<file path="config.mk">
export PLATFORM = asap7
export DESIGN_NAME = instr_fetch
export DESIGN_NICKNAME = d
export VERILOG_FILES = /design/src/rtl/cpu_pkg.sv /design/src/rtl/instr_fetch.sv
export SDC_FILE = /design/constraint.sdc
export NUM_CORES = 1
export LEC_CHECK = 0
export BUFFER_PORTS_ARGS = -buffer_cell BUFx2_ASAP7_75t_R
export CORE_ASPECT_RATIO = 0.5
export CORE_MARGIN = 1
export CORE_UTILIZATION = 60
export CORNER = BC
export DETAILED_ROUTE_END_ITERATION = 7
export PLACE_DENSITY = 0.86
export SETUP_SLACK_MARGIN = 20.0
export SYNTH_ARGS = -nofsm -noshare
export SYNTH_HDL_FRONTEND = slang
export SYNTH_SLANG_ARGS = --single-unit
</file>
<file path="constraint.sdc">
# times in ps, capacitances in fF
create_clock -name clk -period 420 [get_ports clk]
set_input_delay 84 -clock clk [delete_from_list [all_inputs] [get_ports clk]]
set_output_delay 84 -clock clk [all_outputs]
set_load 5 [all_outputs]
</file>
<file path="src/rtl/cpu_pkg.sv">
// Shared CPU definitions: fetch FSM states and front-end defaults.
// The microcode decoder imports the same long-instruction marker bit.
package cpu_pkg;

    typedef enum logic [1:0] {
        FETCH_OP  = 2'd0,
        FETCH_ARG = 2'd1,
        HOLD      = 2'd2
    } fetch_state_t;

    localparam int DEFAULT_LONG_BIT     = 7;
    localparam int DEFAULT_RESET_VECTOR = 0;

    // True when the opcode byte announces a trailing operand byte.
    function automatic logic is_long(input logic [7:0] op, input int long_bit);
        return op[long_bit];
    endfunction

endpackage

</file>
<file path="src/rtl/instr_fetch.sv">
// CPU front end: walks the PC, fetches 1- or 2-byte instructions over req/ack
// and hands them to the decoder over valid/ready, with redirect and flush.
module instr_fetch
    import cpu_pkg::*;
#(
    parameter int                ADDR_W       = 8,
    parameter logic [ADDR_W-1:0] RESET_VECTOR = ADDR_W'(DEFAULT_RESET_VECTOR),
    parameter int                LONG_BIT     = DEFAULT_LONG_BIT
) (
    input  logic              clk,
    input  logic              rst_n,
    output logic              mem_req,
    output logic [ADDR_W-1:0] mem_addr,
    input  logic              mem_ack,
    input  logic [7:0]        mem_rdata,
    output logic              instr_valid,
    input  logic              instr_ready,
    output logic [7:0]        opcode,
    output logic [7:0]        operand,
    output logic [ADDR_W-1:0] instr_pc,
    input  logic              redirect,
    input  logic [ADDR_W-1:0] redirect_pc
);

    fetch_state_t      state_reg, state_next;
    logic [ADDR_W-1:0] pc_reg, pc_next;
    logic              flush_reg, flush_next;
    logic              mem_req_reg, mem_req_next;
    logic [ADDR_W-1:0] mem_addr_reg, mem_addr_next;
    logic              instr_valid_reg, instr_valid_next;
    logic [7:0]        opcode_reg, opcode_next;
    logic [7:0]        operand_reg, operand_next;
    logic [ADDR_W-1:0] instr_pc_reg, instr_pc_next;
    logic [ADDR_W-1:0] pc_inc;
    logic [ADDR_W-1:0] hold_target;

    assign pc_inc      = pc_reg + ADDR_W'(1);
    assign hold_target = redirect ? redirect_pc : pc_reg;

    always_ff @(posedge clk or negedge rst_n) begin
        if (!rst_n) begin
            state_reg       <= FETCH_OP;
            pc_reg          <= RESET_VECTOR;
            flush_reg       <= 1'b0;
            mem_req_reg     <= 1'b0;
            mem_addr_reg    <= RESET_VECTOR;
            instr_valid_reg <= 1'b0;
            opcode_reg      <= 8'h00;
            operand_reg     <= 8'h00;
            instr_pc_reg    <= RESET_VECTOR;
        end else begin
            state_reg       <= state_next;
            pc_reg          <= pc_next;
            flush_reg       <= flush_next;
            mem_req_reg     <= mem_req_next;
            mem_addr_reg    <= mem_addr_next;
            instr_valid_reg <= instr_valid_next;
            opcode_reg      <= opcode_next;
            operand_reg     <= operand_next;
            instr_pc_reg    <= instr_pc_next;
        end
    end

    always_comb begin
        state_next       = state_reg;
        pc_next          = pc_reg;
        flush_next       = flush_reg;
        mem_req_next     = mem_req_reg;
        mem_addr_next    = mem_addr_reg;
        instr_valid_next = instr_valid_reg;
        opcode_next      = opcode_reg;
        operand_next     = operand_reg;
        instr_pc_next    = instr_pc_reg;

        case (state_reg)
            FETCH_OP, FETCH_ARG: begin
                if (!mem_req_reg) begin
                    // Only reachable in the first cycle after reset: open the first request.
                    mem_req_next  = 1'b1;
                    pc_next       = hold_target;
                    mem_addr_next = hold_target;
                    state_next    = FETCH_OP;
                end else if (mem_ack) begin
                    if (redirect) begin
                        pc_next       = redirect_pc;
                        mem_addr_next = redirect_pc;
                        flush_next    = 1'b0;
                        state_next    = FETCH_OP;
                    end else if (flush_reg) begin
                        // Stale data from before the redirect; restart at the new PC.
                        flush_next    = 1'b0;
                        mem_addr_next = pc_reg;
                        state_next    = FETCH_OP;
                    end else if (state_reg == FETCH_OP) begin
                        opcode_next   = mem_rdata;
                        instr_pc_next = pc_reg;
                        pc_next       = pc_inc;
                        if (is_long(mem_rdata, LONG_BIT)) begin
                            mem_addr_next = pc_inc;
                            state_next    = FETCH_ARG;
                        end else begin
                            operand_next     = 8'h00;
                            mem_req_next     = 1'b0;
                            instr_valid_next = 1'b1;
                            state_next       = HOLD;
                        end
                    end else begin
                        operand_next     = mem_rdata;
                        pc_next          = pc_inc;
                        mem_req_next     = 1'b0;
                        instr_valid_next = 1'b1;
                        state_next       = HOLD;
                    end
                end else if (redirect) begin
                    // Request must stay up until acked; remember to drop its data.
                    pc_next    = redirect_pc;
                    flush_next = 1'b1;
                    state_next = FETCH_OP;
                end
            end
            HOLD: begin
                if (redirect || instr_ready) begin
                    instr_valid_next = 1'b0;
                    mem_req_next     = 1'b1;
                    pc_next          = hold_target;
                    mem_addr_next    = hold_target;
                    state_next       = FETCH_OP;
                end
            end
            default: state_next = FETCH_OP;
        endcase
    end

    assign mem_req     = mem_req_reg;
    assign mem_addr    = mem_addr_reg;
    assign instr_valid = instr_valid_reg;
    assign opcode      = opcode_reg;
    assign operand     = operand_reg;
    assign instr_pc    = instr_pc_reg;

endmodule

</file>
* Word level (Yosys, flattened, before mapping)
Index checks and enable logic that the tools add are counted.
Word-level totals: ROM bits 0, bits in latches 0, word-level logic and storage cells 82, bits in writable memories 0, memories 0, input port bits 21, bits in registers 45, output and inout port bits 34
Operators by class: div/mod/pow operators 0, bitwise operators 2, multipliers 0, muxes and demuxes 43, shift operators 0, add/subtract/negate cells 1, equal/unequal tests 14, $lt $le $gt $ge 0, reduce and logical (&&, ||, !) cells 13
Operators with widths (count):
- $mux 8 | 14
- $pmux 8 s2 | 2
- $mux 1 | 16
- $mux 2 | 8
- $ne 5x5->1 const B | 3
- $ne 2x2->1 const B | 6
- $reduce_and 6->1 | 2
- $add 8x1->8 const B | 1
- $reduce_and 7->1 | 1
- $ne 3x3->1 const B | 2
- $reduce_and 3->1 | 2
- $reduce_and 5->1 | 1
- $ne 4x4->1 const B | 1
- $pmux 1 s2 | 2
- $pmux 2 s2 | 1
- $reduce_and 2->1 | 2
- $reduce_bool 2->1 | 2
- $eq 2x1->1 const B | 1
- $eq 2x2->1 const B | 1
- $logic_not 2->1 | 1
- $not 1->1 | 2
- $reduce_or 2->1 | 1
- $logic_or 1x1->1 | 1

* Logic depth before layout (Yosys ltp)
Gate-level depths: netlist of the first run.
word-level depth 8, depth in mapped cells 7, mapped depth without buffers 5

* Worst setup path before layout of the first run
OpenSTA, ideal clock, no wires.
kind input -> register, start point input port mem_ack, end point register instr_valid_reg, in the netlist instr_valid, arrival time 205.7 ps, data required time 405.3 ps, cell stages on the path 7, setup time 14.7 ps, buffers on the path 2, path slack 199.6 ps, cells stage by stage INVx1 -> OR5x1 -> BUFx3 -> OR2x2 -> BUFx4f -> AO32x1 -> INVx1
On the way: longest elaborated chain between the ends 2
Ends and longest elaborated chain:
- from (decl) | line instr_fetch.sv:14 | input logic mem_ack,
- $ne 2x2->1 (no source line)
- $reduce_and 7->1 (no source line)
- to (signal assigned) | line instr_fetch.sv:57 | instr_valid_reg <= instr_valid_next;
- to (decl) | line instr_fetch.sv:30 | logic instr_valid_reg, instr_valid_next;
Every way passes these cells. A chain may end at the register's enable or synchronous reset.

* Final worst setup path of the first run
start point input port redirect, end point register opcode_reg[0], in the netlist opcode[0]
On the way: longest elaborated chain between the ends 2
Ends and longest elaborated chain:
- from (decl) | line instr_fetch.sv:21 | input logic redirect,
- $not 1->1 (no source line)
- $reduce_and 6->1 (no source line)
- to (signal assigned) | line instr_fetch.sv:58 | opcode_reg <= opcode_next;
- to (decl) | line instr_fetch.sv:31 | logic [7:0] opcode_reg, opcode_next;
Every way passes these cells.

==> results of run 1 <==
## report_power, final
part / leakage, nW / internal [mW] / total, mW / switching [mW]
Clock: 0.772 / 0.0487 / 0.106 / 0.0578
Combinational: 15.2 / 0.101 / 0.248 / 0.146
Sequential: 5.18 / 0.196 / 0.227 / 0.0318
Total: 21.1 / 0.346 / 0.581 / 0.236
## cells by family (layout without fill, tap and decap cells)
| group | after synthesis | after routing | share of synthesized area (%) |
|---|---|---|---|
| compound gates | 79 | 79 | 22.7 |
| xor+xnor | 4 | 4 | 1.71 |
| buf+inv | 62 | 105 | 9.54 |
| flops | 45 | 45 | 45.6 |
| other cells | 1 | 45 | 0.117 |
| simple gates | 83 | 83 | 20.4 |
## path summary, 6_finish.rpt
kind | cells past startpoint | slack [ps] | end | start
setup / recovery | 6 | 136 | opcode[0] | redirect
hold / removal | 1 | 39 | mem_addr[7] | mem_addr[7]
setup reg to reg | 5 | 190 | pc_reg[4] | state_reg[1]
hold reg to reg | 1 | 39 | mem_addr[7] | mem_addr[7]
max in group asynchronous | 1 | 323 | mem_addr[3] | rst_n
min in group asynchronous | 1 | 61 | operand[3] | rst_n
## synth_stat cells
library cell	n	area, µm²
OA33x2_ASAP7_75t_R	1	0.146
OR3x1_ASAP7_75t_R	11	0.962
AOI22x1_ASAP7_75t_R	1	0.146
INVx1_ASAP7_75t_R	41	1.79
OR2x2_ASAP7_75t_R	4	0.350
AO221x1_ASAP7_75t_R	1	0.146
AO21x1_ASAP7_75t_R	23	2.01
BUFx3_ASAP7_75t_R	6	0.525
AND2x2_ASAP7_75t_R	12	1.05
DFFASRHQNx1_ASAP7_75t_R	45	17.1
BUFx2_ASAP7_75t_R	10	0.729
AND4x1_ASAP7_75t_R	4	0.408
BUFx4f_ASAP7_75t_R	1	0.117
BUFx6f_ASAP7_75t_R	2	0.292
OR4x1_ASAP7_75t_R	6	0.612
AO32x1_ASAP7_75t_R	3	0.350
XNOR2x2_ASAP7_75t_R	4	0.642
TIEHIx1_ASAP7_75t_R	1	0.0437
AND5x1_ASAP7_75t_R	2	0.233
AND2x4_ASAP7_75t_R	1	0.146
OAI22x1_ASAP7_75t_R	6	0.875
NAND2x1_ASAP7_75t_R	26	2.27
AND3x1_ASAP7_75t_R	10	0.875
OA211x2_ASAP7_75t_R	7	0.816
NOR2x1_ASAP7_75t_R	3	0.262
OR5x1_ASAP7_75t_R	4	0.467
OAI21x1_ASAP7_75t_R	5	0.583
AO22x1_ASAP7_75t_R	1	0.131
OA21x2_ASAP7_75t_R	21	2.14
AOI21x1_ASAP7_75t_R	8	0.933
AO21x2_ASAP7_75t_R	2	0.204
INVx2_ASAP7_75t_R	2	0.117
## stage by stage
stage               setup WS [ps]  power (mW)  instance area (µm²)  hold WS, ps  std cells
floorplan                     200       0.424                 39.4         37.2        318
global placement             98.7       0.476                 42.8         39.0        393
detailed placement           94.7       0.479                 42.8         38.5        393
CTS                           139       0.583                 43.8         38.9        401
global route                  132       0.599                 43.8         39.3        401
finish                        136       0.581                 43.8         38.7        401
## worst register-to-register path: cells and delay by family, from the launching register on
family	cells	stage delay, ps
simple gates	3	81
flops	1	70
compound gates	1	41
buf+inv	1	25
## per-layer routing
metal | routed length, µm | GRT usage [%]
M5 | 26 | 2.62
M3 | 345 | 17.1
M4 | 102 | 3.21
M2 | 267 | 22.0
M7 | 0 | 0
M6 | 0 | 0
## area by class of cell
cell class / count / area (µm²) / share of cell area, %
clock buffer: 6 / 0.744 / 1.70
timing repair buffer: 54 / 3.94 / 9.00
tie: 45 / 1.97 / 4.50
inverter: 43 / 1.91 / 4.37
clock inverter: 2 / 0.204 / 0.467
tap: 40 / 1.17 / 2.67
multi-input combinational: 166 / 16.8 / 38.3
sequential: 45 / 17.1 / 39.0
==> results.py, run 1 <==
metrics = {
    "timing": {
        "final-setup-viol-count": 0,
        "worst_slew_pin_slew_ps": 157,
        "period_share_pct": 67.7,
        "maxSlewHeadroom_pct": 50.8,
        "post-route-min-period_ps": 284,
        "finalHoldViolations": 0,
        "total_neg_setup_slack_ps": 0,
        "final.setup_skew_ps": 2.75,
        "rsz0062_at_grt": "false",
        "final-max-slew-violation-count": 0,
        "max_clock_freq_mhz": 3520,
    },
    "place": {
        "hpwlAfterDp_um": 562,
        "place_congestion": 0.546,
        "numPortBuffers": 54,
    },
    "worst_setup_path": {
        "critical_path.max_stage_delay_ps": 84,
        "startpoint_type": "input pin",
        "criticalPathCategory": "in2reg",
        "data_arrival_time_of_the_critical_path_ps": 315,
        "endpoint_kind": "flop",
        "data_required_time_at_the_worst_endpoint_ps": 450,
        "path_cells": "BUFx2, INVx2, AND2x2, AND5x1, AND2x2, AO21x1",
        "critical_path_buf_inv_count": 2,
        "critical_path.top_delay_family": "simple AND/OR/NAND/NOR gates",
        "crit_slowest_cell": "AND5x1_ASAP7_75t_R",
        "worst-path-max-fanout": 25,
        "critical-path-top-cell-by-count": "AND2x2_ASAP7_75t_R",
    },
    "global_route": {
        "grt_util_all_layers_pct": 9.09,
        "grt_remaining_overflow": 0,
        "grt_pass1_wl_um": 1170,
        "grt_max_degree": 46,
        "grt_pass1_vias": 2457,
    },
    "run": {
        "drv_cap": 0,
    },
    "logic_synthesis": {
        "synth.ff_latch_count": 45,
        "post_synth_num_cell_types": 32,
        "yosysSeqAreaShare_pct": 45.6,
        "syn_area_um2": 37.4,
        "synth_cells": 274,
        "synth.avg_cell_area_um2": 0.137,
        "warnings_synthesis": 1,
    },
    "floorplan": {
        "floorplan.die_area_um2": 99.9,
        "pin_count": 55,
        "core-area_um2": 60.1,
        "initial_core_util_pct": 62.3,
        "chipWidth_um": 13.2,
        "die_h_um": 7.59,
        "row_count": 20,
    },
    "hold_path": {
        "worst_hold_path_type": "reg2reg",
    },
    "final_layout": {
        "final_cell_mix": "BUFx2_ASAP7_75t_R (54), DFFASRHQNx1_ASAP7_75t_R (45), TIEHIx1_ASAP7_75t_R (45), INVx1_ASAP7_75t_R (41), NAND2x1_ASAP7_75t_R (26)",
        "final_nets": 381,
        "layout-area-overhead-vs-synth_pct": 16.9,
        "number_of_diodes_added_for_antenna_fixing": 0,
        "fin_util_pct": 72.8,
        "final_common_cell": "BUFx2_ASAP7_75t_R",
        "n_fill_cell": 317,
        "layout-drive-gt1-share_pct": 32.1,
    },
    "clocking": {
        "cts.clk_slew.worst_paths_ps": 21,
        "total_cts_buffers": 5,
        "clock-root-buffer": "BUFx4_ASAP7_75t_R",
        "cts_hold_buf": 0,
        "h-tree-depth": 2,
        "clock-sinks": 45,
        "post-cts-setup-buffers": 0,
        "tritoncts": "built",
        "ctsResizeCount": 0,
        "cts_buffer_depth": 2,
        "clock_network_latency_to_the_later_pin_of_the_worst_skew_pair_ps": 44,
    },
    "routing": {
        "detailed_router_iteration_count_before_antenna_repair": 2,
        "drt-total-wl_um": 742,
        "first_iter_violations": 91,
        "antenna_violating_nets_post_route": 0,
        "via_count": 2802,
        "route.detailed.vias_per_inst": 6.99,
        "drc_violation_count_after_routing": 0,
        "avgRoutedWirePerCell_um": 1.85,
    },
    "run_status": {
        "outcome": "finished clean",
    },
    "power": {
        "max-vdd-ir-drop_v": 0.00697,
        "p_leak_nw": 21.1,
        "cellPowerDensity_nw_per_um2": 13300,
    },
}
(Power assumes the default switching activity.)
==> run 2: changes to the inputs <==
- ABC_AREA: not set -> 1
- CORE_UTILIZATION: 60 -> 57
- PLACE_DENSITY: 0.86 -> 0.82
- clock period: 420 -> 290 ps (I/O delays scaled with it)
==> run 2 against run 1 <==
Net effect: synthesized area rose by 13%; register-to-register slack got worse by 120 ps; sequential share of layout area fell by 3.8 points; sequential cell count did not move; combinational power rose by 72%; synthesized cell count rose by 18%; wire length rose by 4.4%; hold slack got worse by 2.4 ps; count of clock-buffer cells in the layout did not move; critical path type is now reg2reg; critical endpoint is now instr_pc[7]; largest cell class is now multi-input combinational cells.
==> results.py, run 2 <==
metrics = {
    "run_status": {
        "outcome": "finished clean",
    },
    "final_layout": {
        "layout-drive-gt1-share_pct": 28.8,
        "layout-area-overhead-vs-synth_pct": 14.6,
        "fin_util_pct": 67.3,
        "final_nets": 436,
        "n_fill_cell": 419,
        "design_area_um2": 48.5,
        "final_cell_mix": "INVx1_ASAP7_75t_R (55), BUFx2_ASAP7_75t_R (55), DFFASRHQNx1_ASAP7_75t_R (45), TIEHIx1_ASAP7_75t_R (45), NOR2x1_ASAP7_75t_R (37)",
        "final_cell_count_no_fill": 460,
        "number_of_diodes_added_for_antenna_fixing": 0,
    },
    "timing": {
        "max_clock_freq_mhz": 4640,
        "total_neg_setup_slack_ps": 0,
        "final.setup_skew_ps": 2.81,
        "final-max-slew-violation-count": 0,
        "worst_slew_pin_slew_ps": 153,
        "maxSlewHeadroom_pct": 52.3,
        "final-setup-viol-count": 0,
        "post-route-min-period_ps": 216,
        "finalHoldViolations": 0,
        "rsz0062_at_grt": "false",
        "period_share_pct": 74.4,
    },
    "clocking": {
        "cts_hold_buf": 0,
        "cts.clk_slew.worst_paths_ps": 20,
        "cts_buffer_depth": 2,
        "total_cts_buffers": 5,
        "clock-root-buffer": "BUFx4_ASAP7_75t_R",
        "post-cts-setup-buffers": 0,
        "clock_network_latency_to_the_later_pin_of_the_worst_skew_pair_ps": 44,
        "clock-sinks": 45,
        "h-tree-depth": 2,
        "tritoncts": "built",
        "ctsResizeCount": 0,
    },
    "logic_synthesis": {
        "synth_cells": 324,
        "netlist.area_leader.share_pct": 40.3,
        "syn_area_um2": 42.4,
        "synth_flop_type": "DFFASRHQNx1_ASAP7_75t_R",
        "post_synth_num_cell_types": 33,
        "synth.avg_cell_area_um2": 0.131,
        "most_repeated_cell_in_the_gate_level_netlist_after_synthesis": "INVx1_ASAP7_75t_R",
        "netlist.top_cell.by_area": "DFFASRHQNx1_ASAP7_75t_R",
        "synth_top_cells_by_area": "DFFASRHQNx1_ASAP7_75t_R (40%), NOR2x1_ASAP7_75t_R (7.6%), OAI21x1_ASAP7_75t_R (6.9%)",
        "post_synth_most_frequent_cells": "INVx1_ASAP7_75t_R (55), DFFASRHQNx1_ASAP7_75t_R (45), NOR2x1_ASAP7_75t_R (37)",
        "synth.ff_latch_count": 45,
        "synthArstFlopShare_pct": 100,
        "warnings_synthesis": 1,
        "yosysSeqAreaShare_pct": 40.3,
    },
    "place": {
        "hpwlAfterDp_um": 593,
        "numPortBuffers": 54,
        "numPlacedInstances": 452,
        "place_congestion": 0.561,
        "placedInstanceArea_um2": 47.8,
    },
    "power": {
        "p_leak_nw": 23.2,
        "swShare_pct": 44.3,
        "p_seq_share_pct": 37.6,
        "internal_power_uw": 498,
        "clkPwrFrac_pct": 14.7,
        "cellPowerDensity_nw_per_um2": 18400,
        "share_comb_of_total_power_pct": 47.7,
        "net-switching-power_uw": 397,
        "max-vdd-ir-drop_v": 0.00574,
    },
    "hold_path": {
        "worst_hold_path_type": "in2reg",
        "min_path_cells": 4,
    },
    "floorplan": {
        "core-area_um2": 72.2,
        "initial_core_util_pct": 58.7,
        "row_count": 22,
        "pin_count": 55,
        "floorplan.die_area_um2": 115,
        "chipWidth_um": 14.2,
        "die_h_um": 8.10,
    },
    "global_route": {
        "grt_pass1_wl_um": 1260,
        "grt_max_degree": 46,
        "busiest_layer": "M2",
        "grt_util_all_layers_pct": 8.54,
        "grt_remaining_overflow": 0,
        "gr-usage-m3_pct": 15.5,
        "globalRoutem2Util_pct": 20.8,
        "grt_pass1_vias": 2671,
        "global_route.usage.m4_pct": 3.09,
    },
    "routing": {
        "detailed_router_iteration_count_before_antenna_repair": 3,
        "avgRoutedWirePerCell_um": 1.68,
        "drc_violation_count_after_routing": 0,
        "antenna_violating_nets_post_route": 0,
        "first_iter_violations": 54,
        "route.detailed.vias_per_inst": 6.38,
        "drt-total-wl_um": 775,
        "via_count": 2934,
    },
    "worst_setup_path": {
        "worst-path-max-fanout": 32,
        "data_required_time_at_the_worst_endpoint_ps": 321,
        "criticalPathCategory": "reg2reg",
        "r2r_cells": 5,
        "endpoint_kind": "flop",
        "data_arrival_time_of_the_critical_path_ps": 247,
        "startpoint_type": "flop",
    },
    "run": {
        "drv_cap": 0,
    },
}
-- run 2: metrics by stage --
stage	setup WS (ps)	power (mW)	hold WS (ps)
after floorplan	109	0.687	36.9
after global placement	68.6	0.766	38.1
after detailed placement	66.6	0.770	38.2
after CTS	77.5	0.899	35.1
after global routing	69.1	0.925	35.0
final	74.3	0.894	36.2
-- run 2: routing by layer --
metal / wire length (µm) / part of all wire, %
M2: 323 / 42
M3: 344 / 44
M4: 75 / 9.7
M7: 0 / 0
M6: 0 / 0
M5: 31 / 4.0
-- run 2: logic make-up (layout without fill, tap and decap cells) --
| logic type | after synthesis | in the layout | synth area share, % |
|---|---|---|---|
| AO/OA/AOI/OAI | 78 | 78 | 20.5 |
| other | 1 | 45 | 0.103 |
| flip-flops | 45 | 45 | 40.3 |
| AND/OR/NAND/NOR | 118 | 118 | 26.5 |
| XOR/XNOR | 3 | 3 | 1.14 |
| buffers and inverters | 79 | 127 | 11.5 |
-- run 2: area by class of cell --
class                   count  area [µm²]  share of cell area [%]
flip-flops and latches     45        17.1                    35.1
inverters                  64        3.03                    6.25
multi-input cells         199        20.4                    42.1
clock inverters             2       0.175                   0.360
well taps                  44        1.28                    2.64
tie cells                  45        1.97                    4.06
clock buffers               6       0.583                    1.20
repair buffers             55        4.02                    8.29
-- run 2: worst paths after layout --
check                                   end  slack, ps         start
min in group asynchronous         opcode[4]         40         rst_n
worst min-delay path             operand[5]         36  mem_rdata[5]
max in group asynchronous       mem_addr[3]        218         rst_n
worst max register to register  instr_pc[7]         74     flush_reg
worst max-delay path            instr_pc[7]         74     flush_reg
worst min register to register   operand[5]         38    operand[5]
-- run 2: critical path, cell delays in order (launching register included) --
cell and delay, ps:
DFFASRHQNx1_ASAP7_75t_R 63, INVx2_ASAP7_75t_R 18, NOR2x2_ASAP7_75t_R 12, AND3x2_ASAP7_75t_R 20, NAND2x2_ASAP7_75t_R 41, AO21x2_ASAP7_75t_R 29
-- run 2: power by group through the flow --
stage | registers [mW] | logic [mW] | clock network (mW)
after CTS | 0.337 | 0.428 | 0.134
after global placement | 0.342 | 0.424 | 0
after detailed placement | 0.343 | 0.427 | 0
final | 0.336 | 0.426 | 0.132
after floorplan | 0.325 | 0.362 | 0
after global routing | 0.340 | 0.445 | 0.140
